[src/rtl/interp_pkg.sv]
// Shared constants, types and reset-table helpers for the piecewise-linear interpolator.
package interp_pkg;
    localparam int unsigned N_KNOT         = 17;
    localparam int unsigned Y_WIDTH        = 10;
    localparam int unsigned X_WIDTH        = 8;
    localparam int unsigned FRAC_WIDTH     = 4;
    localparam int unsigned SEG_WIDTH      = 4;
    localparam int unsigned IDX_WIDTH      = 5;
    localparam int unsigned D_WIDTH        = Y_WIDTH + 1;
    localparam int unsigned P_WIDTH        = 16;
    localparam int unsigned ADDR_KNOT_BASE = 'h000;
    localparam int unsigned ADDR_CTRL      = 'h040;
    localparam int unsigned CTRL_EN_BIT     = 0;
    localparam int unsigned CTRL_COMMIT_BIT = 1;

    typedef logic [Y_WIDTH-1:0] knot_t;
    typedef knot_t [N_KNOT-1:0] knot_tbl_t;

    // Stage-1 payload: selected segment start, slope and position within the segment
    typedef struct packed {
        logic                  vld;
        logic                  en;
        logic [X_WIDTH-1:0]    x;
        knot_t                 y0;
        logic [D_WIDTH-1:0]    d;
        logic [FRAC_WIDTH-1:0] frac;
    } stage1_t;

    // Identity ramp y = 4*x, saturated at full scale for the last knot
    function automatic knot_t ramp_knot(input int unsigned k);
        int unsigned v;
        v = 64 * k;
        if (v > ((1 << Y_WIDTH) - 1)) begin
            v = (1 << Y_WIDTH) - 1;
        end
        return Y_WIDTH'(v);
    endfunction

    function automatic knot_tbl_t ramp_table();
        knot_tbl_t t;
        for (int unsigned k = 0; k < N_KNOT; k++) begin
            t[k] = ramp_knot(k);
        end
        return t;
    endfunction
endpackage

[src/rtl/interp_lut_regs.sv]
// Register decode, shadow/active knot banks, delayed commit and single-cycle read wait.
module interp_lut_regs
    import interp_pkg::*;
#(
    parameter int unsigned SEL_WIDTH  = 4,
    parameter int unsigned ADDR_WIDTH = 10,
    parameter int unsigned DATA_WIDTH = 8,
    parameter int unsigned SEL_ID     = 0
) (
    input  logic                  clk,
    input  logic                  rstn,
    input  logic [SEL_WIDTH-1:0]  i_apb_sel,
    input  logic [ADDR_WIDTH-1:0] i_apb_addr,
    input  logic [DATA_WIDTH-1:0] i_apb_data,
    input  logic                  i_apb_write_trg,
    input  logic                  i_apb_read_trg,
    output logic [DATA_WIDTH-1:0] o_apb_rdata,
    output logic                  o_apb_wait,
    output knot_tbl_t             o_active,
    output logic                  o_en
);
    knot_tbl_t             shadow_q, shadow_d;
    knot_tbl_t             active_q, active_d;
    logic                  en_q, en_d;
    logic                  commit_q, commit_d;
    logic                  wait_q, wait_d;
    logic [DATA_WIDTH-1:0] rdata_q, rdata_d;

    logic                  sel_hit_c, wr_c, rd_c;
    logic                  knot_hit_c, ctrl_hit_c;
    logic [ADDR_WIDTH-1:0] off_c;
    logic [IDX_WIDTH-1:0]  idx_c;
    logic [DATA_WIDTH-1:0] rd_val_c;

    // Address decode; a write in the same cycle wins over a read
    always_comb begin
        sel_hit_c  = (i_apb_sel == SEL_WIDTH'(SEL_ID));
        wr_c       = sel_hit_c && i_apb_write_trg;
        rd_c       = sel_hit_c && i_apb_read_trg && !i_apb_write_trg && !wait_q;
        off_c      = i_apb_addr - ADDR_WIDTH'(ADDR_KNOT_BASE);
        knot_hit_c = (off_c < ADDR_WIDTH'(2 * N_KNOT));
        ctrl_hit_c = (i_apb_addr == ADDR_WIDTH'(ADDR_CTRL));
        idx_c      = off_c[IDX_WIDTH:1];
    end

    always_comb begin
        rd_val_c = '0;
        if (knot_hit_c) begin
            if (off_c[0]) begin
                rd_val_c = DATA_WIDTH'(shadow_q[idx_c][Y_WIDTH-1:8]);
            end else begin
                rd_val_c = DATA_WIDTH'(shadow_q[idx_c][7:0]);
            end
        end else if (ctrl_hit_c) begin
            rd_val_c = DATA_WIDTH'(en_q);
        end
    end

    // Commit copies the shadow as it stood before this cycle's writes land
    always_comb begin
        shadow_d = shadow_q;
        active_d = active_q;
        en_d     = en_q;
        commit_d = 1'b0;
        wait_d   = rd_c;
        rdata_d  = rdata_q;
        if (commit_q) begin
            active_d = shadow_q;
        end
        if (wr_c && knot_hit_c) begin
            if (off_c[0]) begin
                shadow_d[idx_c][Y_WIDTH-1:8] = i_apb_data[1:0];
            end else begin
                shadow_d[idx_c][7:0] = i_apb_data[7:0];
            end
        end
        if (wr_c && ctrl_hit_c) begin
            en_d     = i_apb_data[CTRL_EN_BIT];
            commit_d = i_apb_data[CTRL_COMMIT_BIT];
        end
        if (rd_c) begin
            rdata_d = rd_val_c;
        end
    end

    always_ff @(posedge clk or negedge rstn) begin
        if (!rstn) begin
            shadow_q <= ramp_table();
            active_q <= ramp_table();
            en_q     <= 1'b1;
            commit_q <= 1'b0;
            wait_q   <= 1'b0;
            rdata_q  <= '0;
        end else begin
            shadow_q <= shadow_d;
            active_q <= active_d;
            en_q     <= en_d;
            commit_q <= commit_d;
            wait_q   <= wait_d;
            rdata_q  <= rdata_d;
        end
    end

    assign o_active    = active_q;
    assign o_en        = en_q;
    assign o_apb_rdata = rdata_q;
    assign o_apb_wait  = wait_q;
endmodule

[src/rtl/interp_lut_core.sv]
// Programmable 17-knot piecewise-linear interpolator with a 2-stage datapath.
module interp_lut_core
    import interp_pkg::*;
#(
    parameter int unsigned SEL_WIDTH  = 4,
    parameter int unsigned ADDR_WIDTH = 10,
    parameter int unsigned DATA_WIDTH = 8,
    parameter int unsigned SEL_ID     = 0
) (
    input  logic                  clk,
    input  logic                  rstn,
    input  logic [SEL_WIDTH-1:0]  i_apb_sel,
    input  logic [ADDR_WIDTH-1:0] i_apb_addr,
    input  logic [DATA_WIDTH-1:0] i_apb_data,
    input  logic                  i_apb_write_trg,
    input  logic                  i_apb_read_trg,
    output logic [DATA_WIDTH-1:0] o_apb_rdata,
    output logic                  o_apb_wait,
    input  logic                  i_x_vld,
    input  logic [X_WIDTH-1:0]    i_x,
    output logic                  o_y_vld,
    output logic [Y_WIDTH-1:0]    o_y
);
    localparam logic signed [P_WIDTH-1:0] RND_HALF = P_WIDTH'(8);

    knot_tbl_t active;
    logic      en;

    interp_lut_regs #(
        .SEL_WIDTH  (SEL_WIDTH),
        .ADDR_WIDTH (ADDR_WIDTH),
        .DATA_WIDTH (DATA_WIDTH),
        .SEL_ID     (SEL_ID)
    ) u_regs (
        .clk             (clk),
        .rstn            (rstn),
        .i_apb_sel       (i_apb_sel),
        .i_apb_addr      (i_apb_addr),
        .i_apb_data      (i_apb_data),
        .i_apb_write_trg (i_apb_write_trg),
        .i_apb_read_trg  (i_apb_read_trg),
        .o_apb_rdata     (o_apb_rdata),
        .o_apb_wait      (o_apb_wait),
        .o_active        (active),
        .o_en            (en)
    );

    stage1_t                    s1_q, s1_d;
    logic                       y_vld_q, y_vld_d;
    logic [Y_WIDTH-1:0]         y_q, y_d;

    logic [SEG_WIDTH-1:0]       seg_c;
    knot_t                      y0_c, y1_c;
    logic signed [P_WIDTH-1:0]  d_ext_c, frac_ext_c, prod_c, rnd_c;
    logic [Y_WIDTH-1:0]         interp_c;

    // Stage 1: segment lookup and slope against the active bank
    always_comb begin
        seg_c = i_x[X_WIDTH-1:FRAC_WIDTH];
        y0_c  = active[IDX_WIDTH'(seg_c)];
        y1_c  = active[IDX_WIDTH'(seg_c) + IDX_WIDTH'(1)];
        s1_d  = s1_q;
        s1_d.vld = i_x_vld;
        if (i_x_vld) begin
            s1_d.en   = en;
            s1_d.x    = i_x;
            s1_d.y0   = y0_c;
            s1_d.d    = {1'b0, y1_c} - {1'b0, y0_c};
            s1_d.frac = i_x[FRAC_WIDTH-1:0];
        end
    end

    // Stage 2: rounded signed slope times fraction; result stays between the two knots
    always_comb begin
        d_ext_c    = {{(P_WIDTH - D_WIDTH){s1_q.d[D_WIDTH-1]}}, s1_q.d};
        frac_ext_c = {{(P_WIDTH - FRAC_WIDTH){1'b0}}, s1_q.frac};
        prod_c     = d_ext_c * frac_ext_c;
        rnd_c      = (prod_c + RND_HALF) >>> FRAC_WIDTH;
        interp_c   = Y_WIDTH'(rnd_c + $signed({{(P_WIDTH - Y_WIDTH){1'b0}}, s1_q.y0}));
        y_vld_d    = s1_q.vld;
        y_d        = y_q;
        if (s1_q.vld) begin
            y_d = s1_q.en ? interp_c : {s1_q.x, 2'b00};
        end
    end

    always_ff @(posedge clk or negedge rstn) begin
        if (!rstn) begin
            s1_q    <= '0;
            y_vld_q <= 1'b0;
            y_q     <= '0;
        end else begin
            s1_q    <= s1_d;
            y_vld_q <= y_vld_d;
            y_q     <= y_d;
        end
    end

    assign o_y_vld = y_vld_q;
    assign o_y     = y_q;
endmodule

[config.mk]
export PLATFORM = asap7
export DESIGN_NAME = interp_lut_core
export DESIGN_NICKNAME = d
export VERILOG_FILES = /design/src/rtl/interp_pkg.sv /design/src/rtl/interp_lut_regs.sv /design/src/rtl/interp_lut_core.sv
export SDC_FILE = /design/constraint.sdc
export NUM_CORES = 1
export LEC_CHECK = 0
export BUFFER_PORTS_ARGS = -buffer_cell BUFx2_ASAP7_75t_R
export CAP_MARGIN = 10
export CORE_AREA = 1 1 25.4 49.8
export CORNER = TC
export DETAILED_ROUTE_END_ITERATION = 8
export DIE_AREA = 0 0 26.4 50.8
export HOLD_SLACK_MARGIN = 10.0
export PLACE_DENSITY = 0.59
export SLEW_MARGIN = 20
export SYNTH_ARGS = -nofsm -noshare
export SYNTH_HDL_FRONTEND = slang
export SYNTH_HIERARCHICAL = 1
export SYNTH_MINIMUM_KEEP_SIZE = 0
export SYNTH_SLANG_ARGS = --single-unit
[constraint.sdc]
# times in ps, capacitances in fF
create_clock -name clk -period 690 [get_ports clk]
set_input_delay 34.5 -clock clk [delete_from_list [all_inputs] [get_ports clk]]
set_output_delay 34.5 -clock clk [all_outputs]
set_load 1 [all_outputs]
Word-level counts from Yosys, hierarchy flattened
Index checks and enable logic that the tools add are counted.
{"block": "word_totals", "ff_bits": 397, "latch_bits": 0, "mem_bits_rw": 0, "rom_bits": 0, "input_bits": 35, "output_inout_bits": 20, "word_cells": 85, "n_memories": 0}
{"block": "op_classes", "add_sub_neg": 4, "mul": 1, "div_mod_pow": 0, "magnitude_cmp": 5, "eq_ne": 1, "shifts": 0, "mux": 18, "n_bitwise": 0, "reduce_logical": 10}
{"operator": "$bwmux W170", "n": 2}
{"operator": "$mux W170", "n": 1}
{"operator": "$bmux W10 S5", "n": 2}
{"operator": "$demux W10 S5", "n": 2}
{"operator": "$mux W10", "n": 5}
{"operator": "$bmux W10 S4", "n": 1}
{"operator": "$mux W8", "n": 3}
{"operator": "$add A14 B5 Y14 const B", "n": 1}
{"operator": "$mul A11 B5 Y14", "n": 1}
{"operator": "$lt A5 B6 Y1 const B", "n": 2}
{"operator": "$sub A10 B10 Y11", "n": 1}
{"operator": "$add A10 B10 Y10", "n": 1}
{"operator": "$eq A10 B7 Y1 const B", "n": 1}
{"operator": "$lt A10 B6 Y1 const B", "n": 1}
{"operator": "$logic_and A1 B1 Y1", "n": 7}
{"operator": "$lt A4 B6 Y1 const B", "n": 1}
{"operator": "$add A4 B1 Y5 const B", "n": 1}
{"operator": "$ge A5 B1 Y1 const B", "n": 1}
{"operator": "$logic_not A4 Y1", "n": 1}
{"operator": "$logic_not A1 Y1", "n": 2}
{"operator": "$mux W1", "n": 2}

Logic depth before layout (Yosys ltp)
Gate-level depths: netlist of the first run.
{"block": "depth", "word_depth": 6, "depth_mapped": 24, "ltp_nobuf": 20}

By module
The synthesis of the first run kept the hierarchy.
{"mod": "interp_lut_regs", "n_inst": 1, "cells_per_inst": 1840, "area_each_um2": 252.744, "seq_area_each_um2": 133.057}
{"mod": "interp_lut_core", "n_inst": 1, "cells_per_inst": 968, "area_each_um2": 111.172, "seq_area_each_um2": 15.921}

Worst setup path before layout of the first run
Ideal clock, no wire load.
{"block": "synth_path", "path_kind": "reg-to-reg", "start": "register s1_q, in the netlist frac_ext_c[2]", "end": "register y_q[8] (netlist: o_y[8])", "setup_ps": 8.5, "arrival_time_ps": 768.2, "required_ps": 681.5, "slack_ps": -86.7, "path_stages_with_launch": 21, "path_buffers": 2, "synth_period_minus_slack_ps": 776.7, "cell_sequence": "DFFASRHQNx1 > BUFx2 > BUFx2 > NOR2x1 > XNOR2x2 > FAx1 > FAx1 > INVx1 > FAx1 > XNOR2x2 > XNOR2x2 > FAx1 > INVx1 > FAx1 > FAx1 > OR2x2 > MAJx2 > NAND2x2 > OA211x2 > OR5x1 > OA211x2"}
{"block": "synth_via", "elab_chain_len": 4}
{"item": "from (decl)", "line_no": "interp_lut_core.sv:48", "source": "stage1_t s1_q, s1_d;"}
{"item": "from (signal assigned)", "line_no": "interp_lut_core.sv:89", "source": "s1_q <= '0;"}
{"item": "from (signal assigned)", "line_no": "interp_lut_core.sv:93", "source": "s1_q <= s1_d;"}
{"item": "$mul A11 B5 Y14", "line_no": "interp_lut_core.sv:77", "source": "prod_c = d_ext_c * frac_ext_c;"}
{"item": "$add A14 B5 Y14", "line_no": "interp_lut_core.sv:78", "source": "rnd_c = (prod_c + RND_HALF) >>> FRAC_WIDTH;"}
{"item": "$add A10 B10 Y10", "line_no": "interp_lut_core.sv:79", "source": "interp_c = Y_WIDTH'(rnd_c + $signed({{(P_WIDTH - Y_WIDTH){1'b0}}, s1_q.y0}));"}
{"item": "$mux W10", "line_no": "interp_lut_core.sv:83", "source": "y_d = s1_q.en ? interp_c : {s1_q.x, 2'b00};"}
{"item": "to (signal assigned)", "line_no": "interp_lut_core.sv:95", "source": "y_q <= y_d;"}
{"item": "to (decl)", "line_no": "interp_lut_core.sv:50", "source": "logic [Y_WIDTH-1:0] y_q, y_d;"}
No other way between the ends.
A chain may end at the register's enable or synchronous reset.

Final worst setup path of the first run
{"block": "layout_path", "start": "register s1_q, in the netlist frac_ext_c[0]", "end": "register y_q[9] (netlist: o_y[9])"}
The elaborated chain is that of the path after synthesis.

==> results.py, run 1 <==
metrics = {
    "status": {
        "status": "complete, no violations",
    },
    "yosys": {
        "synth_cell_types": 49,
        "ys_warn_count": 33,
        "syn_inst": 2808,
        "async_reset_ff_frac": 1.00,
        "syn_avg_cell_area_sq_um": 0.130,
        "synth_flop_cell": "DFFASRHQNx1",
        "synth_area_sq_um": 364,
        "ys_ff_latch": 393,
        "ys_seq_area_frac": 0.409,
    },
    "worst_setup_path": {
        "endpoint_kind": "register",
        "critical_path_depth": 19,
        "cp_num_buf_inv": 3,
        "crit_fanout": 4,
        "cp.arrival_ps": 752,
        "max_stage_delay_ps": 76,
        "worstPathRequired_ps": 755,
        "r2r-end": "o_y[9]$_DFFE_PN0P_",
        "crit_path_frequent_cell": "FAx1",
        "crit_chain": "NOR2x1, XNOR2x2, FAx1, FAx1, INVx1, FAx1, XNOR2x2, XNOR2x2, FAx1, INVx1, FAx1, INVx1, MAJx2, OR2x2, AO31x2, OA211x2, AO21x1, AOI221x1, AO211x2",
        "regToRegSetupSlack_ps": 3,
        "critPathTopFamily": "adder cells",
        "r2r_start": "frac_ext_c[0]$_DFFE_PN0P_",
        "ff2ff_path_depth": 19,
        "start_kind": "register",
        "criticalPathCategory": "reg -> reg",
        "slowest_stage": "DFFASRHQNx1",
    },
    "timing": {
        "max_freq_mhz": 1460,
        "rsz0062_at_grt": "true",
        "fin_crit_sh": 0.995,
        "tns_ps": 0,
        "setup-violations-final": 0,
        "maxSlewViolCount": 0,
        "tightest_slew_ps": 244,
        "min_period_ps": 687,
        "hold_violations": 0,
        "max_slew_margin": 0.238,
        "finClkSkew_ps": 8.71,
    },
    "power_and_ir_drop": {
        "p_sw_w": 0.000643,
        "seqPwrFrac": 0.275,
        "pwr-share-clk": 0.322,
        "p_int_w": 0.00114,
        "p_per_area_mw_per_mm2": 4430,
        "irDropWorstVdd_v": 0.00214,
        "pwr-share-comb": 0.403,
        "sw_frac_of_total": 0.361,
        "power.leakage_nw": 310,
    },
    "detailed_routing": {
        "drt_iter0_drc": 695,
        "routed_via_density": 7.28,
        "vias": 26000,
        "wire_per_inst_microns": 2.88,
        "firstDrtPassIters": 4,
        "antenna_left": 0,
        "drc_errors": 0,
        "wl_microns": 10300,
    },
    "layout": {
        "final_cell_mix": "450 x INVx1, 393 x DFFASRHQNx1, 393 x TIEHIx1, 360 x NAND2x1, 272 x AO21x1",
        "nFillCells": 5693,
        "final_util": 0.340,
        "multi_input_area_sq_um": 180,
        "stdcell_count": 3573,
        "final_common_cell": "INVx1",
        "area_growth_syn_to_layout_pct": 10.6,
        "fin_nets": 3260,
        "final_cell_area_sq_um": 403,
        "regArea_sq_um": 149,
        "diodes": 0,
        "drive_above_1_share": 0.271,
    },
    "floorplanning": {
        "rows": 180,
        "start_util": 0.307,
        "dieArea_sq_mm": 0.00134,
        "die_w_microns": 26.4,
        "core-area_sq_mm": 0.00118,
        "dieHeight_microns": 50.8,
        "io_pins": 55,
    },
    "clock_tree": {
        "cts_made_buffers": 21,
        "htree_levels": 1,
        "root_buffer": "BUFx16f",
        "tritoncts": "built",
        "numClockSinks": 393,
        "cts_buffer_depth": 3,
        "clk_pin_slew_ps": 18,
        "clk_latency_ps": 83,
    },
    "global_route": {
        "grt_max_degree": 127,
        "track_usage": 0.0905,
        "grt_pass1_wl_microns": 14800,
        "first_global_vias": 23500,
        "overflow": 0,
    },
    "worst_hold_path": {
        "min_path_type": "in -> reg",
        "whs_endpoint": "frac_ext_c[2]$_DFFE_PN0P_",
        "min-delay-start": "i_x[2]",
        "holdPathStages": 4,
    },
    "placement": {
        "io_buffers": 54,
        "place_area_sq_um": 389,
        "dp.cells": 3502,
        "dp_hpwl_microns": 7460,
        "gp_congestion": 0.590,
    },
    "flow_run": {
        "drv_cap": 0,
    },
}
## cells in the mapped netlist (10+ instances only)
cell	n	area (sq um)
OA21x2	266	27.1
OAI21x1	17	1.98
XOR2x2	10	1.60
BUFx2	168	12.2
AND2x2	104	9.10
MAJx2	15	1.97
NOR2x1	152	13.3
AND3x1	103	9.01
AO221x1	37	5.39
FAx1	26	5.31
XNOR2x2	47	7.54
OA211x2	139	16.2
OR3x1	49	4.29
DFFASRHQNx1	393	149
AO21x1	272	23.8
OR4x1	32	3.27
BUFx3	23	2.01
AOI21x1	18	2.10
INVx1	451	19.7
NAND2x1	360	31.5
OR2x2	40	3.50
## state kept, by name, indices dropped and copies added (netlist names)
name / flops
u_regs/o_active: 170
u_regs/shadow_q: 170
s1_q: 16
d_ext_c: 11
o_y: 10
u_regs/o_apb_rdata: 8
frac_ext_c: 3
o_y_vld: 1
u_regs/commit_q: 1
u_regs/o_apb_wait: 1
u_regs/o_en: 1
y_vld_d: 1
## tightest hold or removal path: stages
cell and delay, ps:
BUFx2 15, BUFx2 17, AND2x2 19, AO21x1 24
## worst max path at each step
stage,from,to,slack [ps]
floorplan,frac_ext_c[2]$_DFFE_PN0P_,o_y[8]$_DFFE_PN0P_,-54
global placement,d_ext_c[2]$_DFFE_PN0P_,o_y[9]$_DFFE_PN0P_,-9
detailed placement,d_ext_c[2]$_DFFE_PN0P_,o_y[9]$_DFFE_PN0P_,-6
CTS,frac_ext_c[1]$_DFFE_PN0P_,o_y[9]$_DFFE_PN0P_,0.8
global route,frac_ext_c[1]$_DFFE_PN0P_,o_y[9]$_DFFE_PN0P_,-22
finish,frac_ext_c[0]$_DFFE_PN0P_,o_y[9]$_DFFE_PN0P_,3
## metrics by stage
step | setup slack (ps) | power [W] | hold slack [ps]
final | 3.34 | 0.00178 | 18.0
after global routing | -22.2 | 0.00184 | 16.5
after CTS | 0.775 | 0.00179 | 10.9
after detailed placement | -6.23 | 0.00121 | 60.5
after global placement | -8.55 | 0.00121 | 59.6
after floorplan | -53.7 | 0.00109 | 7.83
## cell families after synthesis
group	Yosys count	share of synthesized area
flip-flops	393	0.409
buffers and inverters	649	0.0966
other	2	0.000240
AND/OR/NAND/NOR	858	0.209
AO/OA/AOI/OAI	805	0.238
adder cells (fa/ha/maj)	41	0.0200
XOR/XNOR	60	0.0266
## timing repair
action	4_1_cts	5_1_grt
pin swaps	4	4
endpoints found under the setup margin	2	5
gates cloned	0	0
setup buffers	1	4
hold buffers	28	0
hold endpoints to repair	158	0
## routing by layer
metal | global-route usage | up-vias | wire length (microns)
M7 | 0 | - | 0
M6 | 0 | 0 | 0
M5 | 0.0192 | 0 | 296
M4 | 0.00826 | 119 | 555
M3 | 0.237 | 1229 | 6350
M2 | 0.164 | 15200 | 3100
M1 | - | 9470 | -
## power groups by stage
stage / registers [W] / clock network, W / logic (W)
after floorplan: 0.000492 / 0 / 0.000595
after global placement: 0.000505 / 0 / 0.000707
after detailed placement: 0.000504 / 0 / 0.000710
after CTS: 0.000492 / 0.000578 / 0.000717
after global routing: 0.000492 / 0.000596 / 0.000753
final: 0.000491 / 0.000574 / 0.000719
## final cells by class
type | count | area share
tie cells | 393 | 0.0427
multi-input cells | 1764 | 0.446
clock buffers | 24 | 0.0234
repair buffers | 174 | 0.0388
inverters | 452 | 0.0492
flip-flops and latches | 393 | 0.370
well taps | 360 | 0.0261
clock inverters | 13 | 0.00337
(Power assumes the default switching activity.)
==> run 2, diff against run 1 <==
--- a/config.mk
+++ b/config.mk
@@ -7,12 +7,11 @@
 export LEC_CHECK = 0
 export BUFFER_PORTS_ARGS = -buffer_cell BUFx2_ASAP7_75t_R
 export CAP_MARGIN = 10
-export CORE_AREA = 1 1 25.4 49.8
+export CORE_AREA = 1 1 20.2 39.5
 export CORNER = TC
 export DETAILED_ROUTE_END_ITERATION = 8
-export DIE_AREA = 0 0 26.4 50.8
-export HOLD_SLACK_MARGIN = 10.0
-export PLACE_DENSITY = 0.59
+export DIE_AREA = 0 0 21.2 40.5
+export PLACE_DENSITY = 0.8
 export SLEW_MARGIN = 20
 export SYNTH_ARGS = -nofsm -noshare
 export SYNTH_HDL_FRONTEND = slang
==> results.py, run 2 (synthesis results as in run 1) <==
metrics = {
    "status": {
        "status": "finished with violations",
        "violations": "setup timing",
    },
    "timing": {
        "tightest_slew_ps": 271,
        "holdWs_ps": 7.99,
        "hold_violations": 0,
        "setup-violations-final": 2,
        "max_slew_margin": 0.153,
        "rsz0062_at_grt": "true",
        "setup_slack_ps": -9.61,
        "finClkSkew_ps": 11.0,
        "maxSlewViolCount": 0,
        "fin_crit_sh": 1.01,
        "max_freq_mhz": 1430,
        "min_period_ps": 700,
    },
    "worst_setup_path": {
        "max_stage_delay_ps": 82,
        "endpoint_kind": "register",
        "criticalPathCategory": "reg -> reg",
        "crit_path_frequent_cell": "FAx1",
        "crit_fanout": 5,
        "cp.arrival_ps": 778,
        "slowest_stage": "DFFASRHQNx1",
        "worstPathRequired_ps": 769,
        "critPathTopFamily": "adder cells",
        "start_kind": "register",
        "cp_num_buf_inv": 3,
        "crit_chain": "NOR2x1, XNOR2x2, FAx1, FAx1, INVx1, FAx1, XNOR2x2, XNOR2x2, FAx1, INVx1, FAx1, INVx1, MAJx2, OR2x2, AO31x2, OA211x2, AO21x1, AOI221x1, AO211x2",
    },
    "clock_tree": {
        "cts_buffer_depth": 3,
        "cts_made_buffers": 20,
        "clk_pin_slew_ps": 19,
        "clk_latency_ps": 94,
        "htree_levels": 1,
        "root_buffer": "BUFx8",
        "tritoncts": "built",
        "numClockSinks": 393,
    },
    "global_route": {
        "grt_pass1_wl_microns": 13000,
        "busiest_layer": "M2",
        "use_m4": 0.0232,
        "track_usage": 0.117,
        "grt_max_degree": 129,
        "first_global_vias": 23300,
        "overflow": 0,
        "grt_util_m3": 0.259,
        "m2_usage": 0.266,
    },
    "detailed_routing": {
        "firstDrtPassIters": 4,
        "wl_m2_microns": 2630,
        "wl_m3_microns": 4590,
        "routed_via_density": 7.61,
        "drt_iter0_drc": 878,
        "drc_errors": 0,
        "vias": 26600,
        "wl_microns": 8610,
        "wire_per_inst_microns": 2.46,
        "wl_m4_microns": 1190,
        "antenna_left": 0,
    },
    "flow_run": {
        "drv_cap": 0,
    },
    "floorplanning": {
        "die_w_microns": 21.2,
        "dieArea_sq_um": 859,
        "io_pins": 55,
        "rows": 142,
        "core-area_sq_um": 735,
        "dieHeight_microns": 40.5,
        "start_util": 0.495,
    },
    "layout": {
        "fin_nets": 3259,
        "final_cell_mix": "450 x INVx1, 393 x DFFASRHQNx1, 393 x TIEHIx1, 360 x NAND2x1, 272 x AO21x1",
        "drive_above_1_share": 0.270,
        "area_growth_syn_to_layout_pct": 9.42,
        "diodes": 0,
        "final_common_cell": "INVx1",
        "final_util": 0.542,
    },
    "placement": {
        "dpl_worst_slack_ps": -31.8,
        "dp_hpwl_microns": 6020,
        "gp_congestion": 0.591,
        "io_buffers": 54,
    },
    "worst_hold_path": {
        "min_path_type": "in -> reg",
    },
    "power_and_ir_drop": {
        "power.leakage_nw": 306,
        "p_per_area_mw_per_mm2": 4220,
        "irDropWorstVdd_v": 0.00298,
    },
}
[run 2: through the flow]
| stage | total power (W) | cells | setup TNS (ps) | area [sq um] |
|---|---|---|---|---|
| after floorplan | 0.00109 | 3199 | -216 | 381 |
| after global placement | 0.00119 | 3418 | -85.2 | 386 |
| after detailed placement | 0.00120 | 3418 | -121 | 386 |
| after CTS | 0.00167 | 3491 | -3.74 | 397 |
| after global routing | 0.00173 | 3495 | -144 | 398 |
| final | 0.00168 | 3495 | -14.6 | 398 |
[run 2: layout make-up]
type	instances	area [sq um]
clock buffer	33	7.90
clock inverter	2	0.175
fill	3577	337
inverter	452	19.8
multi-input combinational	1764	180
sequential	393	149
tap	284	8.28
tie	393	17.2
timing repair buffer	174	16.1
[run 2: where the power goes]
part	total (W)	internal, W	leakage, nW	switching, W
clock network	0.000467	0.000238	12.2	0.000230
logic	0.000723	0.000358	230	0.000364
registers	0.000489	0.000469	63.2	0.0000200
total	0.00168	0.00107	306	0.000614
[run 2: repair_timing]
| item | 4_1_cts | 5_1_grt |
|---|---|---|
| setup buffers | 10 | 0 |
| endpoints found under the setup margin | 6 | 6 |
| pin swaps | 10 | 3 |
| hold buffers | 28 | 1 |
| endpoints found under the hold margin | 111 | 1 |
[run 2: worst reg2reg max path: stages (launching register included)]
cell	delay, ps
DFFASRHQNx1	82
NOR2x1	22
XNOR2x2	40
FAx1	63
FAx1	71
INVx1	23
FAx1	27
XNOR2x2	36
XNOR2x2	37
FAx1	22
INVx1	19
FAx1	36
INVx1	18
MAJx2	31
OR2x2	24
AO31x2	25
OA211x2	34
AO21x1	28
AOI221x1	19
AO211x2	27
[run 2: path summary, 6_finish.rpt]
check	startpoint	to	slack [ps]	depth (start not counted)
min	i_x[7]	s1_q[32]$_DFFE_PN0P_	8	3
min in group asynchronous	rstn	u_regs/o_active[114]$_DFFE_PN0P_	21	5
min reg2reg	o_y[2]$_DFFE_PN0P_	o_y[2]$_DFFE_PN0P_	58	1
max	frac_ext_c[1]$_DFFE_PN0P_	o_y[9]$_DFFE_PN0P_	-10	19
max reg2reg	frac_ext_c[1]$_DFFE_PN0P_	o_y[9]$_DFFE_PN0P_	-10	19
max in group asynchronous	rstn	u_regs/o_active[76]$_DFFE_PN1P_	538	5
[run 2: metal layers]
metal  vias to the layer above  part of all wire
M4                         139              0.14
M3                        2325              0.53
M1                        9466                 -
M6                           0           0.00058
M7                           -                 0
M5                           6             0.023
M2                       14700              0.31
==> run 3, diff against run 2 <==
--- a/config.mk
+++ b/config.mk
@@ -11,7 +11,7 @@
 export CORNER = TC
 export DETAILED_ROUTE_END_ITERATION = 8
 export DIE_AREA = 0 0 21.2 40.5
-export PLACE_DENSITY = 0.8
+export PLACE_DENSITY = 0.76
 export SLEW_MARGIN = 20
 export SYNTH_ARGS = -nofsm -noshare
 export SYNTH_HDL_FRONTEND = slang
==> results.py, run 3 (synthesis results as in run 1) <==
metrics = {
    "status": {
        "status": "complete, no violations",
    },
    "worst_setup_path": {
        "worstPathRequired_ps": 764,
        "crit_path_frequent_cell": "FAx1",
        "criticalPathCategory": "reg -> reg",
        "endpoint_kind": "register",
        "slowest_stage": "DFFASRHQNx1",
        "start_kind": "register",
        "max_stage_delay_ps": 74,
        "crit_chain": "BUFx3, NOR2x1, XNOR2x1, XNOR2x2, AND2x2, FAx1, INVx1, FAx1, XNOR2x2, XNOR2x2, FAx1, INVx1, FAx1, INVx1, MAJx2, OR2x2, AO31x2, OA211x2, AO21x1, AOI221x1, AO211x2",
        "cp.arrival_ps": 761,
        "ff2ff_path_depth": 21,
        "crit_fanout": 4,
    },
    "detailed_routing": {
        "wl_microns": 8810,
        "wire_per_inst_microns": 2.52,
        "wl_m2_microns": 2840,
        "drc_errors": 0,
        "dr.max_layer_used": "M6",
        "wl_m3_microns": 4620,
        "drt_iter0_drc": 877,
        "wl_m4_microns": 1120,
        "vias": 26600,
        "routed_via_density": 7.61,
        "antenna_left": 0,
        "firstDrtPassIters": 4,
    },
    "power_and_ir_drop": {
        "sw_frac_of_total": 0.370,
        "pwr-share-clk": 0.281,
        "power.leakage_nw": 305,
        "pwr-share-comb": 0.430,
        "finalPower_w": 0.00170,
        "p_sw_w": 0.000628,
        "p_per_area_mw_per_mm2": 4270,
        "p_int_w": 0.00107,
        "seqPwrFrac": 0.289,
        "irDropWorstVdd_v": 0.00356,
    },
    "global_route": {
        "first_global_vias": 23100,
        "grt_max_degree": 109,
        "grt_pass1_wl_microns": 13100,
        "track_usage": 0.119,
        "overflow": 0,
    },
    "layout": {
        "final_common_cell": "INVx1",
        "multi_input_area_sq_um": 180,
        "final_cell_area_sq_um": 398,
        "diodes": 0,
        "regArea_sq_um": 149,
        "area_growth_syn_to_layout_pct": 9.36,
        "final_cell_mix": "450 x INVx1, 393 x DFFASRHQNx1, 393 x TIEHIx1, 360 x NAND2x1, 272 x AO21x1",
        "nFillCells": 3676,
        "final_util": 0.541,
        "drive_above_1_share": 0.269,
        "fin_nets": 3254,
    },
    "floorplanning": {
        "core-area_sq_um": 735,
        "rows": 142,
        "die_w_microns": 21.2,
        "dieHeight_microns": 40.5,
        "io_pins": 55,
        "dieArea_sq_um": 859,
        "start_util": 0.495,
    },
    "flow_run": {
        "drv_cap": 0,
    },
    "clock_tree": {
        "numClockSinks": 393,
        "htree_levels": 1,
        "cts_buffer_depth": 3,
        "tritoncts": "built",
        "clk_pin_slew_ps": 18,
        "cts_made_buffers": 20,
        "clk_latency_ps": 95,
        "root_buffer": "BUFx8",
    },
    "timing": {
        "tightest_slew_ps": 273,
        "setup-violations-final": 0,
        "finClkSkew_ps": 11.0,
        "fin_crit_sh": 0.995,
        "rsz0062_at_grt": "true",
        "maxSlewViolCount": 0,
        "min_period_ps": 687,
        "hold_violations": 0,
        "max_freq_mhz": 1460,
        "max_slew_margin": 0.146,
    },
    "placement": {
        "dp_hpwl_microns": 6150,
        "place_area_sq_um": 386,
        "gp_congestion": 0.606,
        "io_buffers": 54,
    },
    "worst_hold_path": {
        "min_path_type": "in -> async",
    },
}
[run 3: cell count changes in the layout (fill, tap and decap cells not counted), moves of 2 or more]
cell    before  now
BUFx2       85   78
BUFx3       76   69
BUFx6f      12   18
BUFx24       3    1
[run 3: area by class of cell]
class | count | area share
Sequential cell | 393 | 0.374
Clock buffer | 31 | 0.0200
Clock inverter | 4 | 0.000843
Timing Repair Buffer | 169 | 0.0392
Inverter | 452 | 0.0498
Tie cell | 393 | 0.0432
Tap cell | 284 | 0.0208
Multi-Input combinational cell | 1764 | 0.452
[run 3: stage by stage]
step | setup TNS [ps] | worst slack (ps) | instances | hold slack [ps]
floorplan | -216 | -53.7 | 3199 | 7.83
global placement | -63.8 | -19.8 | 3415 | 42.9
detailed placement | -96.9 | -26.8 | 3415 | 46.8
CTS | 0 | 2.08 | 3482 | 0.0175
global route | -72.0 | -21.9 | 3490 | 0.970
finish | 0 | 3.27 | 3490 | 3.39
[run 3: power by group through the flow]
| stage | sequential [W] | combinational, W | clock (W) |
|---|---|---|---|
| after global routing | 0.000491 | 0.000757 | 0.000494 |
| after detailed placement | 0.000503 | 0.000706 | 0 |
| after floorplan | 0.000492 | 0.000595 | 0 |
| final | 0.000490 | 0.000730 | 0.000478 |
| after global placement | 0.000502 | 0.000697 | 0 |
| after CTS | 0.000491 | 0.000719 | 0.000476 |
[run 3: path summary, 6_finish.rpt]
kind,end,from,slack (ps)
worst max-delay path,o_y[9]$_DFFE_PN0P_,d_ext_c[2]$_DFFE_PN0P_,3
worst min-delay path,u_regs/o_active[161]$_DFFE_PN1P_,rstn,3
worst max register to register,o_y[9]$_DFFE_PN0P_,d_ext_c[2]$_DFFE_PN0P_,3
worst min register to register,o_y[2]$_DFFE_PN0P_,o_y[2]$_DFFE_PN0P_,60
max in group asynchronous,u_regs/shadow_q[37]$_DFFE_PN1P_,rstn,509
min in group clk,frac_ext_c[1]$_DFFE_PN0P_,i_x[1],7
[run 3: repair_timing]
item                       in CTS  in global routing
hold buffers                   25                  0
setup endpoints to repair       5                  5
setup buffers                   7                  5
gates resized for setup         1                  1
hold endpoints to repair      115                  0
pin swaps                       6                  3
[run 3: worst max-delay path, delay by kind of cell (launching register included)]
family,cells,cell delay [ps]
simple gates,3,64
compound gates,5,131
xor+xnor,4,138
flops,1,74
fa+ha+maj,5,172
buf+inv,4,88
[run 3: per-layer routing]
layer | vias up | GRT usage
M1 | 9458 | -
M5 | 2 | 0.0208
M2 | 14800 | 0.277
M4 | 164 | 0.0216
M6 | 0 | 0
M7 | - | 0
M3 | 2136 | 0.260
